File: config.mk
export PLATFORM = asap7
export DESIGN_NAME = moving_box_flat
export DESIGN_NICKNAME = d
export VERILOG_FILES = /design/src/rtl/moving_box_if.sv /design/src/rtl/moving_box.sv /design/src/flat_wrapper.sv
export SDC_FILE = /design/constraint.sdc
export NUM_CORES = 1
export LEC_CHECK = 0
export ABC_AREA = 1
export BUFFER_PORTS_ARGS = -buffer_cell BUFx2_ASAP7_75t_R
export CAP_MARGIN = 20
export CORE_MARGIN = 2.5
export CORE_UTILIZATION = 53
export CORNER = TC
export CTS_CLUSTER_SIZE = 14
export DETAILED_ROUTE_END_ITERATION = 7
export PLACE_DENSITY = 0.79
export SYNTH_ARGS = -nofsm -noshare
export SYNTH_HDL_FRONTEND = slang
export SYNTH_SLANG_ARGS = --single-unit
File: constraint.sdc
# times in ps, capacitances in fF
create_clock -name pixel_clk -period 270 [get_ports pixel_clk]
set_input_delay 81 -clock pixel_clk [delete_from_list [all_inputs] [get_ports pixel_clk]]
set_output_delay 81 -clock pixel_clk [all_outputs]
set_load 1 [all_outputs]
File: src/rtl/moving_box_if.sv
// Pixel/control bundle between the VGA driver side and one moving box.
// Carries scan position, frame/serve/collide strobes in, box state out.
// No handshake: strobes are single-cycle pulses, outputs are level/pulse.
interface moving_box_if #(
  parameter int COORD_W = 10
);
  logic [COORD_W-1:0] X_pix;
  logic [COORD_W-1:0] Y_pix;
  logic               frame_tick;
  logic               enable;
  logic               serve;
  logic               collide;
  logic               box;
  logic [COORD_W-1:0] box_x;
  logic [COORD_W-1:0] box_y;
  logic               dir_x;
  logic               dir_y;
  logic               bounce;
  logic               miss_left;
  logic               miss_right;
  logic               active;

  // Driver / top-level side
  modport master (
    output X_pix, Y_pix, frame_tick, enable, serve, collide,
    input  box, box_x, box_y, dir_x, dir_y, bounce, miss_left, miss_right, active
  );

  // Box renderer side
  modport slave (
    input  X_pix, Y_pix, frame_tick, enable, serve, collide,
    output box, box_x, box_y, dir_x, dir_y, bounce, miss_left, miss_right, active
  );
endinterface

File: src/rtl/moving_box.sv
// Self-moving box (Pong ball): bounces top/bottom, reverses on paddle hit, parks after a miss.
// Render flag 1 cycle after X_pix/Y_pix; frame updates visible the cycle after frame_tick.
// No backpressure: enable=0 freezes frame updates, every other strobe acts immediately.
module moving_box #(
  parameter int COORD_W     = 10,
  parameter int BOX_W       = 8,
  parameter int BOX_H       = 8,
  parameter int X_MIN       = 2,
  parameter int X_MAX       = 638,
  parameter int Y_MIN       = 2,
  parameter int Y_MAX       = 478,
  parameter int X_START     = 316,
  parameter int Y_START     = 236,
  parameter int STEP_X      = 4,
  parameter int STEP_Y      = 2,
  parameter int HOLD_FRAMES = 60
) (
  input  logic        pixel_clk,
  input  logic        reset,
  moving_box_if.slave bus
);

  typedef enum logic [1:0] {
    IDLE   = 2'd0,
    RUN    = 2'd1,
    SCORED = 2'd2
  } state_t;

  // Two spare bits so edge sums never wrap.
  localparam int EW = COORD_W + 2;
  localparam int HW = $clog2(HOLD_FRAMES + 1);

  state_t             state_q, state_d;
  logic [COORD_W-1:0] box_x_q, box_x_d;
  logic [COORD_W-1:0] box_y_q, box_y_d;
  logic               dir_x_q, dir_x_d;
  logic               dir_y_q, dir_y_d;
  logic               latch_q, latch_d;
  logic [HW-1:0]      hold_q, hold_d;
  logic               bounce_q, bounce_d;
  logic               miss_l_q, miss_l_d;
  logic               miss_r_q, miss_r_d;
  logic               box_q;
  logic               active_c;

  logic               frame_upd;
  logic               dx_eff;
  logic               hit_right, hit_left, hit_bottom, hit_top;
  logic               hold_done;
  logic               in_x, in_y;
  logic [EW-1:0]      x_ext, y_ext, px_ext, py_ext;

  assign frame_upd = bus.frame_tick & bus.enable;
  assign x_ext     = EW'(box_x_q);
  assign y_ext     = EW'(box_y_q);
  assign px_ext    = EW'(bus.X_pix);
  assign py_ext    = EW'(bus.Y_pix);

  // A pending paddle hit flips direction before this frame's x step.
  assign dx_eff     = dir_x_q ^ latch_q;
  assign hit_right  = (x_ext + EW'(STEP_X + BOX_W)) >= EW'(X_MAX);
  assign hit_left   = (x_ext < EW'(X_MIN + STEP_X)) ||
                      ((x_ext - EW'(STEP_X)) == EW'(X_MIN));
  assign hit_bottom = (y_ext + EW'(STEP_Y + BOX_H)) >= EW'(Y_MAX);
  assign hit_top    = y_ext <= EW'(Y_MIN + STEP_Y);
  assign hold_done  = (hold_q == HW'(HOLD_FRAMES - 1));

  assign in_x = (px_ext >= x_ext) && (px_ext < (x_ext + EW'(BOX_W)));
  assign in_y = (py_ext >= y_ext) && (py_ext < (y_ext + EW'(BOX_H)));

  // State register
  always_ff @(posedge pixel_clk) begin
    if (reset) state_q <= IDLE;
    else       state_q <= state_d;
  end

  // Next-state: serve launches, a wall miss scores, hold expiry re-parks
  always_comb begin
    state_d = state_q;
    case (state_q)
      IDLE:    if (bus.serve) state_d = RUN;
      RUN:     if (frame_upd && (dx_eff ? hit_right : hit_left)) state_d = SCORED;
      SCORED:  if (frame_upd && hold_done) state_d = IDLE;
      default: state_d = IDLE;
    endcase
  end

  // State-derived outputs
  always_comb begin
    active_c = (state_q == RUN);
  end

  // Frame-update datapath: position, direction, collide latch, hold count, pulses
  always_comb begin
    box_x_d  = box_x_q;
    box_y_d  = box_y_q;
    dir_x_d  = dir_x_q;
    dir_y_d  = dir_y_q;
    latch_d  = latch_q;
    hold_d   = hold_q;
    bounce_d = 1'b0;
    miss_l_d = 1'b0;
    miss_r_d = 1'b0;
    case (state_q)
      RUN: begin
        if (frame_upd) begin
          dir_x_d = dx_eff;
          latch_d = 1'b0;
          if (dx_eff) begin
            if (hit_right) begin
              box_x_d  = COORD_W'(X_MAX - BOX_W);
              miss_r_d = 1'b1;
            end else begin
              box_x_d = box_x_q + COORD_W'(STEP_X);
            end
          end else begin
            if (hit_left) begin
              box_x_d  = COORD_W'(X_MIN);
              miss_l_d = 1'b1;
            end else begin
              box_x_d = box_x_q - COORD_W'(STEP_X);
            end
          end
          if (dir_y_q) begin
            if (hit_bottom) begin
              box_y_d  = COORD_W'(Y_MAX - BOX_H);
              dir_y_d  = 1'b0;
              bounce_d = 1'b1;
            end else begin
              box_y_d = box_y_q + COORD_W'(STEP_Y);
            end
          end else begin
            if (hit_top) begin
              box_y_d  = COORD_W'(Y_MIN);
              dir_y_d  = 1'b1;
              bounce_d = 1'b1;
            end else begin
              box_y_d = box_y_q - COORD_W'(STEP_Y);
            end
          end
        end
        // A collide seen on the update cycle itself arms the next frame.
        if (bus.collide) latch_d = 1'b1;
      end
      SCORED: begin
        if (frame_upd) begin
          if (hold_done) begin
            // dir_x already points at the side that missed, so it is kept.
            hold_d  = '0;
            box_x_d = COORD_W'(X_START);
            box_y_d = COORD_W'(Y_START);
          end else begin
            hold_d = hold_q + HW'(1);
          end
        end
      end
      default: ;
    endcase
  end

  // Datapath registers
  always_ff @(posedge pixel_clk) begin
    if (reset) begin
      box_x_q  <= COORD_W'(X_START);
      box_y_q  <= COORD_W'(Y_START);
      dir_x_q  <= 1'b1;
      dir_y_q  <= 1'b1;
      latch_q  <= 1'b0;
      hold_q   <= '0;
      bounce_q <= 1'b0;
      miss_l_q <= 1'b0;
      miss_r_q <= 1'b0;
    end else begin
      box_x_q  <= box_x_d;
      box_y_q  <= box_y_d;
      dir_x_q  <= dir_x_d;
      dir_y_q  <= dir_y_d;
      latch_q  <= latch_d;
      hold_q   <= hold_d;
      bounce_q <= bounce_d;
      miss_l_q <= miss_l_d;
      miss_r_q <= miss_r_d;
    end
  end

  // Registered render flag against the current scan position
  always_ff @(posedge pixel_clk) begin
    if (reset) box_q <= 1'b0;
    else       box_q <= in_x && in_y;
  end

  assign bus.box        = box_q;
  assign bus.box_x      = box_x_q;
  assign bus.box_y      = box_y_q;
  assign bus.dir_x      = dir_x_q;
  assign bus.dir_y      = dir_y_q;
  assign bus.bounce     = bounce_q;
  assign bus.miss_left  = miss_l_q;
  assign bus.miss_right = miss_r_q;
  assign bus.active     = active_c;

endmodule

File: src/flat_wrapper.sv
// flat-port wrapper written by rule: the top's interface ports become plain ports
module moving_box_flat 
#(
  parameter int COORD_W     = 10,
  parameter int BOX_W       = 8,
  parameter int BOX_H       = 8,
  parameter int X_MIN       = 2,
  parameter int X_MAX       = 638,
  parameter int Y_MIN       = 2,
  parameter int Y_MAX       = 478,
  parameter int X_START     = 316,
  parameter int Y_START     = 236,
  parameter int STEP_X      = 4,
  parameter int STEP_Y      = 2,
  parameter int HOLD_FRAMES = 60
)
  (pixel_clk, reset, bus_X_pix, bus_Y_pix, bus_frame_tick, bus_enable, bus_serve, bus_collide, bus_box, bus_box_x, bus_box_y, bus_dir_x, bus_dir_y, bus_bounce, bus_miss_left, bus_miss_right, bus_active);
  moving_box_if #(.COORD_W(COORD_W)) bus_i ();
  input  logic pixel_clk;
  input  logic reset;
  input wire logic [$bits(bus_i.X_pix)-1:0] bus_X_pix;
  input wire logic [$bits(bus_i.Y_pix)-1:0] bus_Y_pix;
  input wire logic [$bits(bus_i.frame_tick)-1:0] bus_frame_tick;
  input wire logic [$bits(bus_i.enable)-1:0] bus_enable;
  input wire logic [$bits(bus_i.serve)-1:0] bus_serve;
  input wire logic [$bits(bus_i.collide)-1:0] bus_collide;
  output wire logic [$bits(bus_i.box)-1:0] bus_box;
  output wire logic [$bits(bus_i.box_x)-1:0] bus_box_x;
  output wire logic [$bits(bus_i.box_y)-1:0] bus_box_y;
  output wire logic [$bits(bus_i.dir_x)-1:0] bus_dir_x;
  output wire logic [$bits(bus_i.dir_y)-1:0] bus_dir_y;
  output wire logic [$bits(bus_i.bounce)-1:0] bus_bounce;
  output wire logic [$bits(bus_i.miss_left)-1:0] bus_miss_left;
  output wire logic [$bits(bus_i.miss_right)-1:0] bus_miss_right;
  output wire logic [$bits(bus_i.active)-1:0] bus_active;
  assign bus_i.X_pix = bus_X_pix;
  assign bus_i.Y_pix = bus_Y_pix;
  assign bus_i.frame_tick = bus_frame_tick;
  assign bus_i.enable = bus_enable;
  assign bus_i.serve = bus_serve;
  assign bus_i.collide = bus_collide;
  assign bus_box = bus_i.box;
  assign bus_box_x = bus_i.box_x;
  assign bus_box_y = bus_i.box_y;
  assign bus_dir_x = bus_i.dir_x;
  assign bus_dir_y = bus_i.dir_y;
  assign bus_bounce = bus_i.bounce;
  assign bus_miss_left = bus_i.miss_left;
  assign bus_miss_right = bus_i.miss_right;
  assign bus_active = bus_i.active;
  moving_box #(.COORD_W(COORD_W), .BOX_W(BOX_W), .BOX_H(BOX_H), .X_MIN(X_MIN), .X_MAX(X_MAX), .Y_MIN(Y_MIN), .Y_MAX(Y_MAX), .X_START(X_START), .Y_START(Y_START), .STEP_X(STEP_X), .STEP_Y(STEP_Y), .HOLD_FRAMES(HOLD_FRAMES)) u_core (.pixel_clk(pixel_clk), .reset(reset), .bus(bus_i));
endmodule
==> run metrics, run 1 <==
clk buf depth=2; maximum vdd drop=2470 uV; clk root buf=BUFx2; sequential power share=0.374; post-route ant nets=0; GRT overflow=0; sw power=0.000142 W; final core utilization=0.707; Logic pwr share=0.387; Max Freq=3.68 GHz; M3 WL=612 um; Hold-fix buffers, CTS=0; internal power=0.000270 W; top post-synthesis cells by area=DFFHQNx1 19%, NAND2x1 9.7%, NOR2x1 9.5%; top cells by count, synth=56 x NAND2x1, 55 x NOR2x1, 52 x INVx1; M4 WL post-DR=125 um; Arrival @ worst endpoint=319 ps; M2 WL=421 um; Clock Skew=5.69 ps; Vias=4308; PD cells=6380 nW/um^2; Critical Path Fanout Max=4; maxcap violations=0; clock latency at the later pin of the worst-skew pair=55 ps; final worst path period share=1.01; final net count=615; dominant register cell in the synthesized netlist=DFFHQNx1; core box area=91.3 sq um; PortBufs=48; actual slew at the worst max-slew pin=66.2 ps; 1st-iter DRT viols=79; TritonCTS clock tree=done; H-tree levels=2; Yosys warnings=1; Layout area overhead=28.0%; Die W=14.8 um; Die Ht=14.8 um; share of post-route cells with drive strength above 1=0.456; slew margin rel.=0.793; global-route wire length before repair=1790 um; share of the synthesized area in the top cell type=0.191; clock slew at reported path FFs=37 ps; gpl congestion=0.582; sequential area share after synthesis=0.191; number of remaining DRC errors=0; FF+latch count, synth=33; GR Util All Layers=0.0625; failing checks=setup timing; power share of the clock group=0.238; Clock Sinks=33; Final HPWL DP=911 um; number of library cell types mapped by synthesis=34; Top Ports=53; RSZ-0062 raised after global routing=yes; non-filler cells, final=660; # placed instances=611; ANT cells=0; type of origin of the critical path=flop; average wire per standard cell=1.82 um; Max Slew Vio Count=0; Initial Utilization=0.552; number of vias per cell=6.53; vias in the first global route=3837; Die ar.=218 sq um; critical path type=flop to flop; fin crit period=272 ps; Worst setup EP type=flop; Synth async-reset ratio=0; largest net degree at the start of global routing=12; cells after synthesis=458; status=complete, but fails checks; row cnt=35; Worst EP required=317 ps; Routed Wire Length=1200 um; Fin. Hold Viols=0; cts bufs inserted=5; Pleak=72.4 nW; most numerous cell in the Yosys netlist=NAND2x1; Netlist Area Pre-Place=50.4 sq um; syn_area_per_cell=0.110 sq um; Sw Share=0.345; post-synth top area cell=DFFHQNx1; drt pass-1 iters=4; endpoints failing setup=1; setup ws final=-1.76 ps; hold crit path type=input port to flop
repair_timing:
action / in CTS / in global routing
setup buffers: 14 / 28
pin swaps: 0 / 3
resized for setup: 9 / 29
endpoints found under the setup margin: 12 / 25
per-stage QoR:
step           worst slack [ps]  hold slack, ps  cell area (sq um)  setup TNS (ps)  total power, W
4_1_cts                   0.156            56.2               61.4               0        0.000401
5_1_grt                   -6.78            55.5               64.5           -41.2        0.000424
6_report                  -1.76            57.2               64.5           -1.76        0.000412
3_5_place_dp              -22.5            64.8               59.1            -201        0.000304
3_3_place_gp              -18.6            63.5               59.1            -155        0.000302
2_1_floorplan             -20.2            67.3               50.5            -109        0.000271
flip-flops by register name, indices dropped and copies added (netlist names), 2 cells and up:
signal	count
u_core.bus.box_y	9
u_core.hold_q	6
u_core.bus.box_x	9
u_core.state_q	2
per-layer routing:
metal / vias up / part of all wire / GRT usage
M1: 1728 / - / -
M2: 2253 / 0.35 / 0.135
M3: 285 / 0.51 / 0.130
M4: 42 / 0.10 / 0.0219
M5: 0 / 0.033 / 0.0140
M6: 0 / 0 / 0
M7: - / 0 / 0
cells in the final DEF, fill, tap and decap left out, types with 2 or more instances in the layout:
cell,Yosys,routed
BUFx3,7,95
INVx2,9,11
AND3x1,17,16
INVx3,3,5
OR4x1,3,3
OA211x2,2,2
NOR3x1,7,7
XOR2x2,18,18
AND2x4,2,2
OA21x2,19,19
OAI22x1,3,3
OAI21x1,35,35
AOI21x1,26,26
OR3x1,5,5
NAND3x1,6,6
DFFHQNx1,33,31
NAND2x1,56,54
NAND2x2,2,4
AND2x2,20,20
BUFx2,14,47
XNOR2x2,12,12
AO21x2,1,2
AO21x1,28,27
TIELOx1,1,2
AND4x1,5,5
NOR2x2,4,6
OR2x2,4,4
NOR2x1,55,53
DFFHQNx2,0,2
BUFx6f,1,8
MAJx2,5,5
INVx1,52,46
area by class of cell:
| class | instances | area (sq um) |
|---|---|---|
| well taps | 70 | 2.04 |
| repair buffers | 145 | 12.5 |
| clock buffers | 7 | 0.685 |
| tie cells | 2 | 0.0875 |
| inverters | 64 | 3.22 |
| multi-input cells | 338 | 36.2 |
| flip-flops and latches | 33 | 9.65 |
| fillers | 476 | 26.8 |
| clock inverters | 1 | 0.102 |
worst max-delay path, stage by stage (launching register included):
cell	delay, ps
DFFHQNx1	71
BUFx3	28
NAND2x1	18
NOR2x1	21
NAND2x1	21
NOR2x1	21
AND2x2	27
AO21x1	23
OAI21x1	12
OA21x2	23
logic make-up (layout without fill, tap and decap cells):
| group | count (synthesis) | count (layout) | synth area share |
|---|---|---|---|
| and+or+nand+nor | 186 | 186 | 0.353 |
| AOI/OAI and AO/OA | 117 | 117 | 0.252 |
| buffers and inverters | 86 | 217 | 0.0951 |
| DFF | 33 | 33 | 0.191 |
| xor gates and xnor gates | 30 | 30 | 0.0954 |
| adders and majority gates | 5 | 5 | 0.0130 |
| other | 1 | 2 | 0.000868 |
power by group through the flow:
stage	logic, W	registers [W]	clock network, W
floorplan	0.000112	0.000159	0
global placement	0.000141	0.000161	0
detailed placement	0.000143	0.000161	0
CTS	0.000149	0.000154	0.0000977
global route	0.000167	0.000154	0.000103
finish	0.000160	0.000154	0.0000983
path summary, 6_finish.rpt:
| kind | depth (start not counted) | slack, ps | startpoint | end |
|---|---|---|---|---|
| setup / recovery | 9 | -2 | u_core.bus.box_x[3] | u_core.bus.box_x[9] |
| setup reg to reg | 9 | -2 | u_core.bus.box_x[3] | u_core.bus.box_x[9] |
| hold / removal | 3 | 57 | reset | u_core.state_q[1] |
| hold reg to reg | 2 | 74 | u_core.bus.box_y[9] | u_core.bus.box_y[9] |
(Power assumes the default switching activity.)
==> run 2: changes to the inputs <==
ABC_CLOCK_PERIOD_IN_PS = 270   (was not set)
CORE_ASPECT_RATIO = 1.25   (was not set)
==> run metrics, run 2 (synthesis results as in run 1) <==
gpl congestion=0.572 (was 0.582); Critical Path Fanout Max=5 (was 4); number of remaining DRC errors=0 (unchanged); clock slew at reported path FFs=31 ps (was 37 ps); maxcap violations=0 (unchanged); drt pass-1 iters=4 (unchanged); Max Slew Vio Count=0 (unchanged); Initial Utilization=0.554 (was 0.552); # placed instances=621 (was 611); final net count=593 (was 615); final worst path period share=0.994 (was 1.01); Hold-fix buffers, CTS=0 (unchanged); PD cells=6090 nW/um^2 (was 6380 nW/um^2); core box area=91.0 sq um (was 91.3 sq um); Max Freq=3.73 GHz (was 3.68 GHz); Fin. Hold Viols=0 (unchanged); ANT cells=0 (unchanged); Placement Cell Area=59.5 sq um (was 59.1 sq um); post-route ant nets=0 (unchanged); M4 WL post-DR=90 um (was 125 um); Worst EP required=308 ps (was 317 ps); GR Util All Layers=0.0607 (was 0.0625); Post-Route Setup TNS=0 ps (was -1.76 ps); slew margin rel.=0.804 (was 0.793); largest net degree at the start of global routing=12 (unchanged); clk root buf=BUFx2 (unchanged); Vias=3986 (was 4308); commonest cells after routing, fill and taps aside=69 x BUFx3, 55 x NAND2x1, 54 x NOR2x1 (was 95 x BUFx3, 54 x NAND2x1, 53 x NOR2x1); 1st-iter DRT viols=74 (was 79); Die W=13.7 um (was 14.8 um); global-route wire length before repair=1790 um (about the same); final core utilization=0.688 (was 0.707); Top Ports=53 (unchanged); maximum vdd drop=2770 uV (was 2470 uV); cts bufs inserted=5 (unchanged); status=completed (was complete, but fails checks); row cnt=39 (was 35); Clock Skew=4.23 ps (was 5.69 ps); Die ar.=218 sq um (about the same); actual slew at the worst max-slew pin=62.8 ps (was 66.2 ps); Clock Sinks=33 (unchanged); type of origin of the critical path=flop (unchanged); hold slack=62.6 ps (was 57.2 ps); average wire per standard cell=1.71 um (was 1.82 um); Final HPWL DP=932 um (was 911 um); vias in the first global route=3895 (was 3837); Worst setup EP type=flop (unchanged); Arrival @ worst endpoint=307 ps (was 319 ps); CP startpoint=u_core.bus.box_y[4] (was u_core.bus.box_x[3]); clk buf depth=2 (unchanged); endpoints failing setup=0 (was 1); H-tree levels=2 (unchanged); min-delay src=reset (unchanged); Layout area overhead=24.2% (was 28.0%); fin crit period=268 ps (was 272 ps); TritonCTS clock tree=done (unchanged); Pleak=68.2 nW (was 72.4 nW); share of post-route cells with drive strength above 1=0.430 (was 0.456); M2 WL=393 um (was 421 um); PortBufs=48 (unchanged); number of vias per cell=6.18 (was 6.53); design area=62.6 sq um (was 64.5 sq um); hold crit path type=input port to flop (unchanged); GRT overflow=0 (unchanged); R2R Path Start=u_core.bus.box_y[4] (was u_core.bus.box_x[3]); Routed Wire Length=1110 um (was 1200 um); RSZ-0062 raised after global routing=yes (unchanged); non-filler cells, final=645 (was 660); M3 WL=583 um (was 612 um); Die Ht=15.9 um (was 14.8 um); critical path type=flop to flop (unchanged); clock latency at the later pin of the worst-skew pair=51 ps (was 55 ps); commonest non-fill, non-tap cell in the layout=BUFx3 (unchanged)
## run 2: changes by cell type in the layout (fill, tap and decap cells not counted), moves of 2 or more
| cell | delta |
|---|---|
| BUFx2 | +3 |
| BUFx3 | -26 |
| DFFHQNx1 | -2 |
| DFFHQNx2 | +2 |
## run 2: what timing repair did
action                     CTS  global route
setup buffers                9            10
resized for setup           11            21
pin swaps                    0             8
setup endpoints to repair   13            23
## run 2: area by class of cell
class / instances / area (sq um)
multi-input combinational: 338 / 36.1
tap: 78 / 2.27
tie: 2 / 0.0875
sequential: 33 / 9.68
inverter: 64 / 3.12
fill: 513 / 28.4
timing repair buffer: 123 / 10.8
clock buffer: 7 / 0.554
## run 2: worst max-delay path, stage by stage, from the launching register on
cell	delay [ps]
DFFHQNx2	75
BUFx6f	27
NAND2x1	14
NOR2x1	17
BUFx3	24
AOI21x1	27
BUFx3	28
AO21x1	21
AOI21x1	11
OAI21x1	12
## run 2: worst paths after layout
check	to	slack, ps	cells past startpoint
hold / removal	u_core.state_q[1]	63	3
setup / recovery	u_core.bus.box_y[3]	2	9
setup reg to reg	u_core.bus.box_y[3]	2	9
hold reg to reg	u_core.bus.box_y[9]	70	2
## run 2: routing by layer
layer | global-route usage | share of wire | vias to the layer above
M1 | - | - | 1683
M2 | 0.120 | 0.36 | 2108
M3 | 0.134 | 0.53 | 164
M4 | 0.0217 | 0.081 | 31
M5 | 0.0158 | 0.033 | 0
M6 | 0 | 0 | 0
M7 | 0 | 0 | -
## run 2: report_power, final
group	leakage (nW)	switching, W	internal [W]
Sequential	7.39	0.00000433	0.000150
Combinational	60.2	0.0000794	0.0000711
Clock	0.546	0.0000473	0.0000292
Total	68.2	0.000131	0.000250
## run 2: metrics by stage
stage	total power, W	worst slack [ps]
3_5_place_dp	0.000304	-25.7
3_3_place_gp	0.000302	-21.9
6_report	0.000382	1.55
2_1_floorplan	0.000271	-20.2
4_1_cts	0.000379	0.478
5_1_grt	0.000395	-9.21
==> run 3: changes to the inputs <==
MAX_ROUTING_LAYER = M5   (was not set)
PLACE_DENSITY = not set   (was 0.79)
PLACE_DENSITY_LB_ADDON = 0.08   (was not set)
==> run metrics, run 3 (synthesis results as in run 1) <==
status=completed (unchanged); endpoints failing setup=0 (unchanged); PD cells=6250 nW/um^2 (was 6090 nW/um^2); actual slew at the worst max-slew pin=62.1 ps (was 62.8 ps); Fin. Hold Viols=0 (unchanged); PortBufs=48 (unchanged); critical path type=flop to flop (unchanged); vias in the first global route=3809 (was 3895); final net count=590 (was 593); H-tree levels=2 (unchanged); row cnt=39 (unchanged); internal power=0.000256 W (was 0.000250 W); GRT overflow=0 (unchanged); GR Util All Layers=0.0788 (was 0.0607); M4 WL post-DR=100 um (was 90 um); cts bufs inserted=5 (unchanged); drt pass-1 iters=2 (was 4); Max Freq=3.77 GHz (was 3.73 GHz); Critical Path Fanout Max=6 (was 5); Die W=13.7 um (unchanged); Initial Utilization=0.554 (unchanged); pre-CTS setup slack=-21.0 ps (was -25.7 ps); share of post-route cells with drive strength above 1=0.419 (was 0.430); gpl congestion=0.595 (was 0.572); Sw Share=0.339 (was 0.344); clock latency at the later pin of the worst-skew pair=52 ps (was 51 ps); average wire per standard cell=1.68 um (was 1.71 um); commonest cells after routing, fill and taps aside=66 x BUFx3, 55 x NAND2x1, 54 x NOR2x1 (was 69 x BUFx3, 55 x NAND2x1, 54 x NOR2x1); Pleak=66.0 nW (was 68.2 nW); non-filler cells, final=641 (was 645); M2 WL=396 um (was 393 um); Top Ports=53 (unchanged); Worst setup EP type=flop (unchanged); Layout area overhead=22.9% (was 24.2%); Clock Sinks=33 (unchanged); commonest non-fill, non-tap cell in the layout=BUFx3 (unchanged); Routed Wire Length=1080 um (was 1110 um); Placement Cell Area=59.6 sq um (was 59.5 sq um); CP max stage delay=65 ps (was 75 ps); ANT cells=0 (unchanged); Die Ht=15.9 um (unchanged); sequential power share=0.398 (was 0.405); 1st-iter DRT viols=83 (was 74); CP Cell Sequence=BUFx6f, BUFx4f, XNOR2x2, NOR2x1, NAND2x1, NOR3x1, NOR2x1, NOR2x1, NAND2x1, NOR3x1 (was BUFx6f, NAND2x1, NOR2x1, BUFx3, AOI21x1, BUFx3, AO21x1, AOI21x1, OAI21x1); maximum vdd drop=1900 uV (was 2770 uV); sw power=0.000131 W (about the same); largest net degree at the start of global routing=10 (was 12); RSZ-0062 raised after global routing=yes (unchanged); # placed instances=621 (unchanged); clk buf depth=2 (unchanged); final core utilization=0.681 (was 0.688); Arrival @ worst endpoint=305 ps (was 307 ps); design area=62.0 sq um (was 62.6 sq um); Clock Skew=4.89 ps (was 4.23 ps); FF+latch area=9.64 sq um (was 9.68 sq um); Most common cell on crit path=NOR2x1; maxcap violations=0 (unchanged); Worst path slowest cell=DFFHQNx1 (was DFFHQNx2); Die ar.=218 sq um (unchanged); Vias=3963 (was 3986); Logic pwr share=0.389 (was 0.395); fin crit period=265 ps (was 268 ps); type of origin of the critical path=flop (unchanged); post-route ant nets=0 (unchanged); Layout fillers=520 (was 513); clock slew at reported path FFs=31 ps (about the same); power share of the clock group=0.213 (was 0.201); TritonCTS clock tree=done (unchanged); global-route wire length before repair=1760 um (was 1790 um); core box area=91.0 sq um (unchanged); Final HPWL DP=905 um (was 932 um); hold crit path type=input port to flop (unchanged); multi-input logic area=36.1 sq um (about the same); setup ws final=4.99 ps (was 1.55 ps); slew margin rel.=0.806 (was 0.804); Power Total=0.000387 W (was 0.000382 W); M3 WL=545 um (was 583 um); Worst EP required=310 ps (was 308 ps); number of remaining DRC errors=0 (unchanged); final worst path period share=0.982 (was 0.994); Max Slew Vio Count=0 (unchanged); clk root buf=BUFx2 (unchanged); number of vias per cell=6.18 (about the same)
run 3: cell types whose count changed in the layout (fill, tap and decap cells not counted), sizes merged:
cell,change
BUF,-4
run 3: routing by layer:
layer,share of wire,vias up,global-route usage
M6,0,0,-
M3,0.51,178,0.128
M7,0,-,-
M4,0.093,31,0.0217
M2,0.37,2078,0.126
M1,-,1676,-
M5,0.034,0,0.0155
run 3: what timing repair did:
| action | CTS | global route |
|---|---|---|
| endpoints found under the setup margin | 11 | 17 |
| hold buffers | 0 | 0 |
| gates resized for setup | 4 | 13 |
| setup buffers | 8 | 6 |
| pin swaps | 0 | 3 |
run 3: final timing paths:
| check | from | end | slack [ps] | cells after the start |
|---|---|---|---|---|
| setup / recovery | u_core.bus.box_y[3] | u_core.bus.box | 5 | 10 |
| hold / removal | bus_serve | u_core.state_q[0] | 63 | 3 |
| setup reg to reg | u_core.bus.box_y[3] | u_core.bus.box | 5 | 10 |
| hold reg to reg | u_core.bus.box_x[6] | u_core.bus.box_x[6] | 74 | 2 |
run 3: critical path: cells and delay by family (launching register included):
kind	cells	cell delay, ps
xor gates and xnor gates	1	40
DFF	1	65
and+or+nand+nor	7	97
buffers and inverters	2	49
run 3: power by group through the flow:
stage | Clock (W) | Combinational, W | Sequential (W)
global route | 0.0000882 | 0.000158 | 0.000154
floorplan | 0 | 0.000112 | 0.000159
detailed placement | 0 | 0.000144 | 0.000161
finish | 0.0000824 | 0.000150 | 0.000154
global placement | 0 | 0.000143 | 0.000161
CTS | 0.0000835 | 0.000147 | 0.000154
run 3: cell type report:
class,instances,share of cell area
multi-input cells,338,0.582
inverters,64,0.0506
well taps,78,0.0367
clock buffers,6,0.00918
repair buffers,120,0.164
tie cells,2,0.00141
flip-flops and latches,33,0.156
run 3: through the flow:
| stage | hold WS, ps | TNS (ps) |
|---|---|---|
| final | 63.0 | 0 |
| after global routing | 58.5 | -9.84 |
| after CTS | 60.9 | 0 |
| after detailed placement | 64.6 | -190 |
| after global placement | 64.7 | -182 |
| after floorplan | 67.3 | -109 |
